**src/rtl/map_pkg.sv**
```systemverilog
// Shared constants, tile-code type and clear-sequencer states
// for the tile-map RAM arbiter.
package map_pkg;

  localparam int MAP_COLS  = 20;
  localparam int MAP_ROWS  = 15;
  localparam int MAP_CELLS = MAP_COLS * MAP_ROWS;
  localparam int ADDR_W    = 9;
  localparam int DATA_W    = 4;

  typedef logic [DATA_W-1:0] tile_t;

  localparam tile_t TILE_EMPTY = '0;

  typedef enum logic [1:0] {
    IDLE,
    PENDING,
    CLEAR
  } clr_state_t;

endpackage

```
**src/rtl/map_clear_counter.sv**
```systemverilog
// Clear address counter: advances on en, wraps to 0 after LIMIT-1.
// Ports: clk, reset (sync, high), en, count (current address), last (terminal-count pulse).
module map_clear_counter #(
  parameter int W     = 9,
  parameter int LIMIT = 300
) (
  input  logic         clk,
  input  logic         reset,
  input  logic         en,
  output logic [W-1:0] count,
  output logic         last
);

  localparam logic [W-1:0] FINAL = W'(LIMIT - 1);

  assign last = en & (count == FINAL);

  always_ff @(posedge clk) begin
    if (reset) begin
      count <= '0;
    end else if (en) begin
      count <= last ? '0 : count + 1'b1;
    end
  end

endmodule

```
**src/rtl/map_ram_arbiter.sv**
```systemverilog
// Single-port tile-map RAM arbiter: renderer > map clear > game logic.
// Ports: CLOCK_50/reset; vblank; renderer rd_*; game logic gl_*;
//   clear_start/busy/done; frame_done; RAM side ram_*.
module map_ram_arbiter #(
  parameter int ADDR_W    = map_pkg::ADDR_W,
  parameter int DATA_W    = map_pkg::DATA_W,
  parameter int MAP_CELLS = map_pkg::MAP_CELLS
) (
  input  logic              CLOCK_50,
  input  logic              reset,
  input  logic              vblank,
  input  logic              rd_req,
  input  logic [ADDR_W-1:0] rd_addr,
  output logic              rd_valid,
  output logic [DATA_W-1:0] rd_data,
  input  logic              gl_req,
  input  logic              gl_we,
  input  logic [ADDR_W-1:0] gl_addr,
  input  logic [DATA_W-1:0] gl_wdata,
  output logic              gl_grant,
  output logic              gl_rvalid,
  output logic [DATA_W-1:0] gl_rdata,
  input  logic              clear_start,
  output logic              clear_busy,
  output logic              clear_done,
  output logic              frame_done,
  output logic [ADDR_W-1:0] ram_addr,
  output logic              ram_we,
  output logic [DATA_W-1:0] ram_wdata,
  input  logic [DATA_W-1:0] ram_rdata
);

  import map_pkg::*;

  // One spare bit so the bound still compares correctly at 2**ADDR_W.
  localparam logic [ADDR_W:0] CELLS = (ADDR_W+1)'(MAP_CELLS);

  clr_state_t state;
  clr_state_t state_nxt;

  logic              vblank_d;
  logic              rd_hit;
  logic              gl_hit;
  logic              rd_in_map;
  logic              gl_in_map;
  logic              clr_wr;
  logic              clr_last;
  logic [ADDR_W-1:0] clr_addr;

  assign rd_in_map = {1'b0, rd_addr} < CELLS;
  assign gl_in_map = {1'b0, gl_addr} < CELLS;

  // Clear and game logic only ever use vblank cycles the renderer skips.
  assign clr_wr   = (state == CLEAR) & vblank & ~rd_req;
  assign gl_grant = gl_req & vblank & ~rd_req & (state != CLEAR);

  assign clear_busy = (state == PENDING) | (state == CLEAR);

  map_clear_counter #(
    .W     (ADDR_W),
    .LIMIT (MAP_CELLS)
  ) u_clr_cnt (
    .clk   (CLOCK_50),
    .reset (reset),
    .en    (clr_wr),
    .count (clr_addr),
    .last  (clr_last)
  );

  always_comb begin
    state_nxt = state;
    unique case (state)
      IDLE:    if (clear_start) state_nxt = PENDING;
      PENDING: if (vblank) state_nxt = CLEAR;
      CLEAR:   if (clr_last) state_nxt = IDLE;
      default: state_nxt = IDLE;
    endcase
  end

  // The three sources are mutually exclusive by construction.
  always_comb begin
    ram_addr  = '0;
    ram_we    = 1'b0;
    ram_wdata = '0;
    unique case (1'b1)
      rd_req: begin
        ram_addr = rd_addr;
      end
      clr_wr: begin
        ram_addr  = clr_addr;
        ram_we    = 1'b1;
        ram_wdata = DATA_W'(TILE_EMPTY);
      end
      gl_grant: begin
        ram_addr  = gl_addr;
        ram_we    = gl_we & gl_in_map;
        ram_wdata = gl_wdata;
      end
      default: begin
      end
    endcase
  end

  always_ff @(posedge CLOCK_50) begin
    if (reset) begin
      state      <= IDLE;
      vblank_d   <= 1'b0;
      frame_done <= 1'b0;
      clear_done <= 1'b0;
      rd_valid   <= 1'b0;
      rd_hit     <= 1'b0;
      gl_rvalid  <= 1'b0;
      gl_hit     <= 1'b0;
    end else begin
      state      <= state_nxt;
      vblank_d   <= vblank;
      frame_done <= vblank & ~vblank_d;
      clear_done <= clr_last;
      rd_valid   <= rd_req;
      rd_hit     <= rd_req & rd_in_map;
      gl_rvalid  <= gl_grant & ~gl_we;
      gl_hit     <= gl_grant & ~gl_we & gl_in_map;
    end
  end

  // RAM data arrives the cycle after the address; out-of-map reads give 0.
  assign rd_data  = rd_hit ? ram_rdata : '0;
  assign gl_rdata = gl_hit ? ram_rdata : '0;

endmodule

```
**config.mk**
```make
export PLATFORM = ihp-sg13g2
export DESIGN_NAME = map_ram_arbiter
export DESIGN_NICKNAME = d
export VERILOG_FILES = /design/src/rtl/map_pkg.sv /design/src/rtl/map_clear_counter.sv /design/src/rtl/map_ram_arbiter.sv
export SDC_FILE = /design/constraint.sdc
export NUM_CORES = 1
export LEC_CHECK = 0
export ABC_AREA = 1
export BUFFER_PORTS_ARGS = -buffer_cell sg13g2_buf_2
export CORE_MARGIN = 20
export CORE_UTILIZATION = 40
export CTS_CLUSTER_SIZE = 6
export DETAILED_ROUTE_END_ITERATION = 10
export HOLD_SLACK_MARGIN = 0.03
export MAX_ROUTING_LAYER = Metal4
export PLACE_DENSITY = 0.78
export SYNTH_ARGS = -nofsm -noshare
export SYNTH_HDL_FRONTEND = slang
export SYNTH_SLANG_ARGS = --single-unit
```
**constraint.sdc**
```tcl
create_clock -name CLOCK_50 -period 1.12 [get_ports CLOCK_50]
set_clock_uncertainty 0.1 [all_clocks]
set_input_delay 0.112 -clock CLOCK_50 [delete_from_list [all_inputs] [get_ports CLOCK_50]]
set_output_delay 0.112 -clock CLOCK_50 [all_outputs]
set_load 0.02 [all_outputs]
```
* After elaboration in Yosys (flattened, before gate mapping)
Cells that the tools add are included.
** Word-level totals
- Flip-flop bits (word level) :: 18
- Latch bits :: 0
- Memory bits (writable) :: 0
- Bits in read-only memories :: 0
- Input port bits :: 33
- Word-level logic and storage cells :: 46
- Memories kept :: 0
** Cells by class
- $add $sub $neg :: 1
- $mul :: 0
- Divide/modulo/power cells :: 0
- Order comparisons :: 2
- Equal/unequal tests :: 7
- Shift-type cells :: 0
- Mux-type cells :: 10
- Bitwise gates (word level) :: 15
- Reductions and logical operators :: 2
** Operator list (count)
- one-hot mux 9 bit (3 select lines) :: 1
- < comparator 9 bit (second input constant) :: 2
- 2-to-1 mux 4 bit :: 3
- bitwise AND 1 bit :: 11
- adder 9 x 1 -> 9 bit (second input constant) :: 1
- == test 9 bit (second input constant) :: 1
- 2-to-1 mux 9 bit :: 1
- != test 2 bit (second input constant) :: 4
- 2-to-1 mux 2 bit :: 3
- one-hot mux 2 bit (3 select lines) :: 1
- NOT 1 bit :: 3
- AND reduction 3 bit :: 1
- == test 2 x 1 -> 1 bit (second input constant) :: 1
- == test 2 bit (second input constant) :: 1
- zero test 2 bit :: 1
- one-hot mux 1 bit (2 select lines) :: 1
- bitwise OR 1 bit :: 1

* Longest topological paths before layout
Gate-level depths: netlist of run 1.
- Depth in word-level cells :: 6
- Depth in mapped cells :: 9
- Gate-level depth less buffers :: 8

* Hierarchy
Synthesis of run 1 repeated with hierarchy kept, for this count alone.
** Unflattened totals
- Cell total of the unflattened synthesis :: 159
- Area total of the unflattened synthesis :: 2084.4 um2
** By module, submodules not included
- map_ram_arbiter :: times used 1, cells an instance 102, area an instance 1248.0 um2
- map_clear_counter :: times used 1, cells an instance 57, area an instance 836.4 um2

* Worst setup path after synthesis of run 1
No wires, ideal clock.
- Kind :: register -> output
- Start point :: reg state[0]
- End point :: out ram_addr[2]
- Arrival :: 792 ps
- Required time :: 908 ps
- Path slack :: 116 ps
- Cell stages (with the launch flop) :: 8
- Path buffers :: 1
- Cell sequence :: dfrbpq_1 inv_1 nand2_1 nand3_1 buf_2 inv_2 a22oi_1 o21ai_1
** RTL lines
- start: declaration :: line map_ram_arbiter.sv:38 : clr_state_t state;
- start signal: assignment :: line map_ram_arbiter.sv:115 : state <= state_nxt;
- != test 2 bit :: line map_ram_arbiter.sv:55 : assign gl_grant = gl_req & vblank & ~rd_req & (state != CLEAR);
- bitwise AND 1 bit :: line map_ram_arbiter.sv:55
- via gl_grant :: line map_ram_arbiter.sv:20 : output logic gl_grant,
- one-hot mux 9 bit (3 select lines) :: line map_ram_arbiter.sv:85 : unique case (1'b1)
- end: declaration :: line map_ram_arbiter.sv:27 : output logic [ADDR_W-1:0] ram_addr,
The timed path passes the listed nets, and every way through them passes these cells.

* Worst setup path in the final report of run 1
- Start point :: reg state[0]
- End point :: out ram_wdata[3]
** On the way
- Cells in the longest elaborated chain, start to end :: 3
** Ends and longest elaborated chain
- != test 2 bit :: line map_ram_arbiter.sv:55
- bitwise AND 1 bit :: line map_ram_arbiter.sv:55
- 2-to-1 mux 4 bit :: line map_ram_arbiter.sv:85
- end: declaration :: line map_ram_arbiter.sv:29 : output logic [DATA_W-1:0] ram_wdata,
Every way passes these cells.

==> impl_metrics.yaml, run 1 <==
run_status:
  outcome: "complete, but fails checks"
  violations: "setup timing"
logic_synthesis:
  syn-instance-count: 160
  synth_area_sq_um: 2040
  yosysUniqueCellTypes: 21
  ys_seq_area_share_pct: 43.2
  synth_top_area_share_pct: 43.2
  syn-mean-instance-area_sq_um: 12.7
  synth-seq-cells: 18
  synth.largest_area_cell: "dfrbpq_1"
  yosysWarnings: 1
  synth_area_leaders: "dfrbpq_1 (43%), nand2_1 (12%), inv_1 (7.5%)"
clocking:
  cts_tree: "built"
  clockBufferDepth: 2
  clock_latency_ns: 0.19
  clock_tree.root_cell: "buf_4"
  clk_pin_slew_worst_paths_ns: 0.04
  cts.htree.levels: 2
  cts.sink_count: 18
  numCtsBuffers: 5
grt:
  grt_pass1_wl_mm: 8.22
  grt.overflow.total: 0
  antenna_found_initial: 0
  grt_max_degree: 9
  track_usage_pct: 8.75
  grt_pass1_vias: 1246
die:
  design.die.area_sq_um: 12400
  taps: 0
  initial_utilization_pct: 42.2
  rows: 18
  die_h_um: 111
  io_pins: 61
  die_x_um: 111
  core-area_sq_um: 4830
hold_path:
  hp-start: "reset"
  min_path_cells: 4
  hold_class: "input pin to register"
  min_to: "u_clr_cnt.count[8]$_SDFFE_PP0P_"
setup_path:
  crit_buf_inv: 4
  crit_arrival_ns: 0.95
  rr_worst_depth: 8
  reg2reg_slack_ns: 0
  regToRegStartpoint: "state[0]$_SDFFE_PP0P_"
  crit_family: "buffers and inverters"
  crit_path_start_kind: "register"
  crit_fanout: 6
  worst_setup_path_end_kind: "output port"
  worstReg2RegEnd: "u_clr_cnt.count[6]$_SDFFE_PP0P_"
  path_class: "register to output port"
  critical_path.cell_chain: "inv_2 -> nand2_2 -> nand3_1 -> buf_4 -> buf_8 -> nor2b_1 -> buf_2"
  cpMaxStageDelayCell: "dfrbpq_2"
  required_ns: 0.91
  slowest_delay_ns: 0.20
routing:
  drt_iter0_markers: 99
  metal3_length_mm: 2.03
  routedWlPerCell_um: 21.0
  drtAntennaViolNets: 0
  vias: 1376
  dr_wl_metal4_um: 342
  viasPerCell: 5.08
  drc_errors: 0
  routed_wl_mm: 5.69
  metal2_length_mm: 3.32
  dr.pass1.iters: 4
pwr:
  p_per_area_nw_per_um2: 462
  power_leakage_nw: 123
  total_power_mw: 1.44
  irDropWorstVdd_mv: 5.93
final_layout:
  final_core_util_pct: 64.3
  syn2layout_area_growth_pct: 52.5
  final_layout_size_suffix_gt1_share_pct: 35.1
  diodes: 0
  fin_nets: 304
  fillers: 276
run:
  maxCapViolCount: 0
timing:
  drv_fanout: 0
  rsz0062_at_grt: "yes"
  fin_crit_ns: 1.16
  max_slew_margin_pct: 93.6
  setup_viol_count_final: 11
  max_freq_mhz: 860
  slew_violations: 0
  hold_viol: 0
  fin_crit_sh_pct: 104
  fin_ws_ns: -0.0424
  tightestPinTransition_ns: 0.161
placement:
  io_buffers: 60
  dp_hpwl_mm: 4.47
  place.gp.congestion: 0.686
-- state kept, by name (all words and copies together) (netlist names) --
signal           count
rd_hit               1
vblank_d             1
clear_done           1
frame_done           1
gl_rvalid            1
gl_hit               1
state                2
u_clr_cnt.count      9
rd_valid             1
-- cell usage in the layout, fill, tap and decap left out --
cell type,instances
buf_2,61
nand2_1,29
inv_1,28
buf_1,19
tiehi,18
nor2_1,16
dfrbpq_1,16
o21ai_1,13
nor2_2,8
a21oi_1,7
nand3_1,6
a22oi_1,6
nor3_1,6
buf_4,6
nand2_2,5
dlygate4sd3_1,5
nor2b_1,4
inv_2,3
nor2b_2,3
buf_8,3
nor3_2,2
dfrbpq_2,2
inv_4,1
and2_1,1
a21oi_2,1
nand2b_1,1
dlygate4sd2_1,1
-- per-stage QoR --
stage	cell area [sq um]	setup WS (ns)	std cells	TNS, ns	hold slack [ns]
4_1_cts	3050	-0.0472	271	-0.327	0.0510
3_3_place_gp	2710	0.0367	242	0	0.124
6_report	3110	-0.0424	271	-0.292	0.0451
2_1_floorplan	2160	0.116	177	0	0.0723
3_5_place_dp	2710	0.00555	242	0	0.127
5_1_grt	3110	-0.138	271	-1.46	0.0536
-- cell usage after synthesis --
| library cell | number |
|---|---|
| nand2_1 | 33 |
| inv_1 | 28 |
| nor2_1 | 20 |
| dfrbpq_1 | 18 |
| o21ai_1 | 13 |
| a21oi_1 | 8 |
| nor2b_1 | 7 |
| a22oi_1 | 6 |
| nand3_1 | 6 |
| nor3_1 | 6 |
| nor2_2 | 4 |
| nor3_2 | 2 |
| and2_1 | 1 |
| buf_1 | 1 |
| buf_16 | 1 |
| buf_2 | 1 |
| inv_2 | 1 |
| inv_4 | 1 |
| nand2_2 | 1 |
| nand2b_1 | 1 |
| tiehi | 1 |
-- worst min-delay path: cells and delay by family --
family          cells  cell delay, ns
buf+inv             1            0.07
compound gates      1            0.03
simple gates        2            0.09
-- power by group --
| group | switching [mW] | internal [mW] |
|---|---|---|
| Sequential | 0.00544 | 0.886 |
| Clock | 0.154 | 0.169 |
| Combinational | 0.114 | 0.107 |
-- logic make-up (layout without fill, tap and decap cells) --
| kind of cell | count (synthesis) | count (layout) | share of synthesized area (%) |
|---|---|---|---|
| other | 1 | 18 | 0.356 |
| flip-flops | 18 | 18 | 43.2 |
| AND/OR/NAND/NOR | 81 | 81 | 32.5 |
| AO/OA/AOI/OAI | 27 | 27 | 12.5 |
| buffers and inverters | 33 | 127 | 11.4 |
-- worst max path at each step --
stage                     slack [ns]  cells past startpoint            to             startpoint
after floorplan                 0.12                      7   ram_addr[2]  state[0]$_SDFFE_PP0P_
after global placement          0.04                      7  ram_wdata[2]  state[0]$_SDFFE_PP0P_
after detailed placement       0.006                      7  ram_wdata[1]  state[0]$_SDFFE_PP0P_
after CTS                      -0.05                      7   ram_addr[2]  state[0]$_SDFFE_PP0P_
after global routing           -0.14                      7   ram_addr[7]  state[0]$_SDFFE_PP0P_
final                          -0.04                      7  ram_wdata[3]  state[0]$_SDFFE_PP0P_
-- per-layer routing --
layer | vias up | part of all wire, % | GRT usage [%]
Metal5 | - | 0 | -
Metal4 | 0 | 6.0 | 0
Metal3 | 59 | 36 | 7.85
Metal2 | 600 | 58 | 18.7
Metal1 | 717 | - | -
-- area by class of cell --
cell class	count	area (sq um)	share of cell area (%)
repair buffers	90	873	28.1
inverters	30	174	5.60
clock buffers	5	72.6	2.33
flip-flops and latches	18	885	28.5
multi-input cells	108	963	31.0
clock inverters	2	10.9	0.350
tie cells	18	131	4.20
-- timing repair --
action / 4_1_cts / 5_1_grt
pin swaps: 6 / 4
setup endpoints to repair: 14 / 23
hold buffers: 6 / 0
gates resized for setup: 12 / 13
setup buffers: 16 / 3
endpoints found under the hold margin: 6 / 0
cloned: 0 / 0
(Power assumes the default switching activity.)
==> inputs of run 2 (changes only) <==
--- a/config.mk
+++ b/config.mk
@@ -9,11 +9,13 @@
 export BUFFER_PORTS_ARGS = -buffer_cell sg13g2_buf_2
 export CORE_MARGIN = 20
 export CORE_UTILIZATION = 40
+export CTS_BUF_LIST = sg13g2_buf_2 sg13g2_buf_4 sg13g2_buf_8
 export CTS_CLUSTER_SIZE = 6
 export DETAILED_ROUTE_END_ITERATION = 10
 export HOLD_SLACK_MARGIN = 0.03
 export MAX_ROUTING_LAYER = Metal4
 export PLACE_DENSITY = 0.78
+export SKIP_LAST_GASP = 1
 export SYNTH_ARGS = -nofsm -noshare
 export SYNTH_HDL_FRONTEND = slang
 export SYNTH_SLANG_ARGS = --single-unit
==> impl_metrics.yaml, run 2 (synthesis gave the netlist of run 1 again) <==
timing:
  fin_tns_setup_ns: -0.310
  slew_violations: 0
  fin_ws_ns: -0.0515
  tightestPinTransition_ns: 0.159
  drv_fanout: 0
  fin_crit_sh_pct: 105
  worst_hold_slack_ns: 0.0484
  max_slew_margin_pct: 93.7
  rsz0062_at_grt: "yes"
  setup_viol_count_final: 12
  max_freq_mhz: 854
  fin_crit_ns: 1.17
  hold_viol: 0
clocking:
  cts.sink_count: 18
  cts_tree: "built"
  clk_pin_slew_worst_paths_ns: 0.04
  clock_tree.root_cell: "buf_4"
  numCtsBuffers: 5
  clockBufferDepth: 2
  cts.htree.levels: 2
  clock_latency_ns: 0.19
pwr:
  total_power_mw: 1.43
  irDropWorstVdd_mv: 5.19
  power_leakage_nw: 123
  p_per_area_nw_per_um2: 462
setup_path:
  crit_path_start_kind: "register"
  worst_setup_path_end_kind: "output port"
  path_class: "register to output port"
  required_ns: 0.91
  crit_arrival_ns: 0.96
  crit_fanout: 3
final_layout:
  final_area_sq_um: 3090
  layout.cells.non_filler: 271
  syn2layout_area_growth_pct: 51.6
  layout_common_cells: "buf_2 (62), nand2_1 (30), inv_1 (28), buf_1 (19), tiehi (18)"
  final_core_util_pct: 64.0
  top_register: "u_clr_cnt.count"
  fillers: 280
  fin_nets: 304
  final_common_cell: "buf_2"
  largestRegisters: "u_clr_cnt.count (9), state (2)"
  final_layout_size_suffix_gt1_share_pct: 34.7
  multi_input_area_sq_um: 960
  diodes: 0
  register_area_sq_um: 885
  largest_reg_flops: 9
routing:
  dr.pass1.iters: 4
  metal2_length_mm: 3.32
  drtAntennaViolNets: 0
  dr_wl_metal4_um: 322
  viasPerCell: 5.00
  drt_iter0_markers: 91
  drc_errors: 0
  metal3_length_mm: 2.03
  routed_wl_mm: 5.68
  vias: 1355
  routedWlPerCell_um: 20.9
die:
  taps: 0
  core-area_sq_um: 4830
  die_x_um: 111
  initial_utilization_pct: 42.2
  rows: 18
  io_pins: 61
  design.die.area_sq_um: 12400
  die_h_um: 111
run_status:
  violations: "setup timing"
  outcome: "complete, but fails checks"
placement:
  postPlaceCellArea_sq_um: 2710
  dp_hpwl_mm: 4.47
  dp.cells: 242
  place.gp.congestion: 0.686
  dp_slack_ns: 0.00555
  io_buffers: 60
grt:
  antenna_found_initial: 0
  grt_pass1_wl_mm: 8.22
  grt.overflow.total: 0
  grt_pass1_vias: 1246
  track_usage_pct: 8.75
  grt_max_degree: 9
run:
  maxCapViolCount: 0
hold_path:
  hold_class: "input pin to register"
run 2: cell types whose count changed in the layout (fill, tap and decap cells not counted):
cell     delta
buf_2       +1
buf_8       -1
nand2_1     +1
nand2_2     -1
run 2: final cells by class:
type / instances / area share (%)
Clock buffer: 5 / 2.35
Inverter: 30 / 5.63
Tie cell: 18 / 4.23
Sequential cell: 18 / 28.6
Multi-Input combinational cell: 108 / 31.0
Clock inverter: 2 / 0.352
Timing Repair Buffer: 90 / 27.8
run 2: repair_timing:
item | CTS | global route
hold endpoints to repair | 6 | 0
resized for setup | 11 | 12
gates cloned | 0 | 0
hold buffers | 6 | 0
pin swaps | 6 | 4
setup endpoints to repair | 14 | 23
setup buffers | 16 | 3
run 2: path summary, 6_finish.rpt:
path / start / to / slack, ns / cells after the start
min reg2reg: vblank_d$_SDFF_PP0_ / frame_done$_SDFF_PP0_ / 0.14 / 1
min: reset / u_clr_cnt.count[8]$_SDFFE_PP0P_ / 0.05 / 4
max: state[1]$_SDFFE_PP0P_ / ram_addr[8] / -0.05 / 7
max reg2reg: state[1]$_SDFFE_PP0P_ / u_clr_cnt.count[6]$_SDFFE_PP0P_ / 0 / 8
run 2: report_power, final:
| part | internal, mW | switching [mW] | total, mW |
|---|---|---|---|
| sequential | 0.886 | 0.00555 | 0.891 |
| clock | 0.169 | 0.155 | 0.324 |
| combinational | 0.100 | 0.112 | 0.212 |
run 2: metal layers:
| metal | global-route usage, % | share of wire, % |
|---|---|---|
| Metal5 | - | 0 |
| Metal4 | 0 | 5.7 |
| Metal2 | 18.7 | 58 |
| Metal3 | 7.85 | 36 |
run 2: critical path: stages, from the launching register on:
cell,delay (ns)
dfrbpq_2,0.20
inv_1,0.05
nor2_2,0.10
nand2_2,0.07
nor2_1,0.10
a21oi_1,0.06
o21ai_1,0.05
buf_2,0.13
==> inputs of run 3 (changes only) <==
==> constraint.sdc (replaced) <==
create_clock -name CLOCK_50 -period 1.3 [get_ports CLOCK_50]
set_clock_uncertainty 0.1 [all_clocks]
set_input_delay 0.13 -clock CLOCK_50 [delete_from_list [all_inputs] [get_ports CLOCK_50]]
set_output_delay 0.13 -clock CLOCK_50 [all_outputs]
set_load 0.02 [all_outputs]
==> impl_metrics.yaml, run 3 (synthesis gave the netlist of run 1 again) <==
run:
  maxCapViolCount: 0
pwr:
  power_leakage_nw: 130
  irDropWorstVdd_mv: 3.51
  p_per_area_nw_per_um2: 412
  total_power_mw: 1.21
timing:
  fin_crit_sh_pct: 98.3
  drv_fanout: 0
  slew_violations: 0
  max_freq_mhz: 783
  setup_viol_count_final: 0
  max_slew_margin_pct: 92.6
  rsz0062_at_grt: "yes"
  tightestPinTransition_ns: 0.186
  hold_viol: 0
  fin_crit_ns: 1.28
  fin_ws_ns: 0.0227
  fin_tns_setup_ns: 0
routing:
  vias: 1235
  routedWlPerCell_um: 20.8
  drt_iter0_markers: 80
  drc_errors: 0
  drtAntennaViolNets: 0
  routed_wl_mm: 5.40
  viasPerCell: 4.75
  dr.pass1.iters: 4
clocking:
  clock_tree.root_cell: "buf_4"
  clk_pin_slew_worst_paths_ns: 0.04
  cts_tree: "built"
  clock_latency_ns: 0.19
  cts.htree.levels: 2
  cts.sink_count: 18
  numCtsBuffers: 5
  clockBufferDepth: 2
final_layout:
  layout_common_cells: "buf_2 (62), nand2_1 (31), inv_1 (30), nor2_1 (19), tiehi (18)"
  fillers: 291
  fin_nets: 293
  final_layout_size_suffix_gt1_share_pct: 31.2
  top_register: "u_clr_cnt.count"
  final_area_sq_um: 2940
  largestRegisters: "u_clr_cnt.count (9), state (2)"
  diodes: 0
  largest_reg_flops: 9
  final_common_cell: "buf_2"
  syn2layout_area_growth_pct: 44.0
placement:
  dp_slack_ns: 0.166
  io_buffers: 60
  dp_hpwl_mm: 4.46
  postPlaceCellArea_sq_um: 2690
  place.gp.congestion: 0.668
grt:
  grt_max_degree: 9
  grt.overflow.total: 0
  antenna_found_initial: 0
  grt_pass1_vias: 1230
  track_usage_pct: 8.47
  grt_pass1_wl_mm: 7.94
setup_path:
  required_ns: 1.07
  path_class: "register to output port"
  regToRegStartpoint: "state[1]$_SDFFE_PP0P_"
  crit_arrival_ns: 1.05
  crit_start: "state[0]$_SDFFE_PP0P_"
  crit_fanout: 6
  worst_setup_path_end_kind: "output port"
  crit_path_start_kind: "register"
hold_path:
  hp-start: "rd_addr[8]"
  hold_class: "input pin to register"
die:
  initial_utilization_pct: 42.2
  rows: 18
  io_pins: 61
  design.die.area_sq_um: 12400
  die_x_um: 111
  taps: 0
  core-area_sq_um: 4830
  die_h_um: 111
run_status:
  outcome: "complete, no violations"
run 3: metal layers:
metal	share of wire, %	global-route usage, %	wire length, um
Metal2	60	17.4	3230
Metal3	36	8.14	1960
Metal4	4.1	0	219
Metal5	0	-	0
run 3: report_power, final:
part | internal, mW | switching (mW)
Clock | 0.146 | 0.127
Combinational | 0.0755 | 0.0918
Sequential | 0.763 | 0.00555
Total | 0.984 | 0.225
run 3: cell type report:
type                       instances  area (sq um)  area share [%]
multi-input combinational        108           929            31.6
clock buffer                       5          72.6            2.47
inverter                          30           171            5.81
clock inverter                     2          10.9           0.371
sequential                        18           884            30.1
tie                               18           131            4.45
timing repair buffer              79           738            25.2
run 3: final timing paths:
check / cells past startpoint / slack (ns) / endpoint
hold / removal: 4 / 0.04 / rd_hit$_SDFF_PP0_
setup / recovery: 7 / 0.02 / ram_wdata[2]
setup reg to reg: 7 / 0.15 / u_clr_cnt.count[7]$_SDFFE_PP0P_
hold reg to reg: 1 / 0.14 / frame_done$_SDFF_PP0_
run 3: repair_timing:
item | CTS | global route
pin swaps | 1 | 4
hold buffers | 3 | 1
resized for setup | 2 | 6
endpoints found under the hold margin | 3 | 1
setup buffers | 1 | 8
endpoints found under the setup margin | 6 | 10
run 3: metrics by stage:
step                      instances  utilization (%)  hold slack (ns)
final                           260             60.7           0.0436
after global routing            260             60.7           0.0575
after CTS                       251             58.6           0.0323
after detailed placement        240             55.6            0.131
after global placement          240             55.6            0.125
after floorplan                 177                -           0.0903
run 3: critical path, cell delays in order (launching register included):
cell,delay (ns)
dfrbpq_2,0.21
inv_1,0.04
nand2_2,0.05
nand3_1,0.13
buf_2,0.15
buf_8,0.09
nor2b_1,0.07
buf_2,0.12
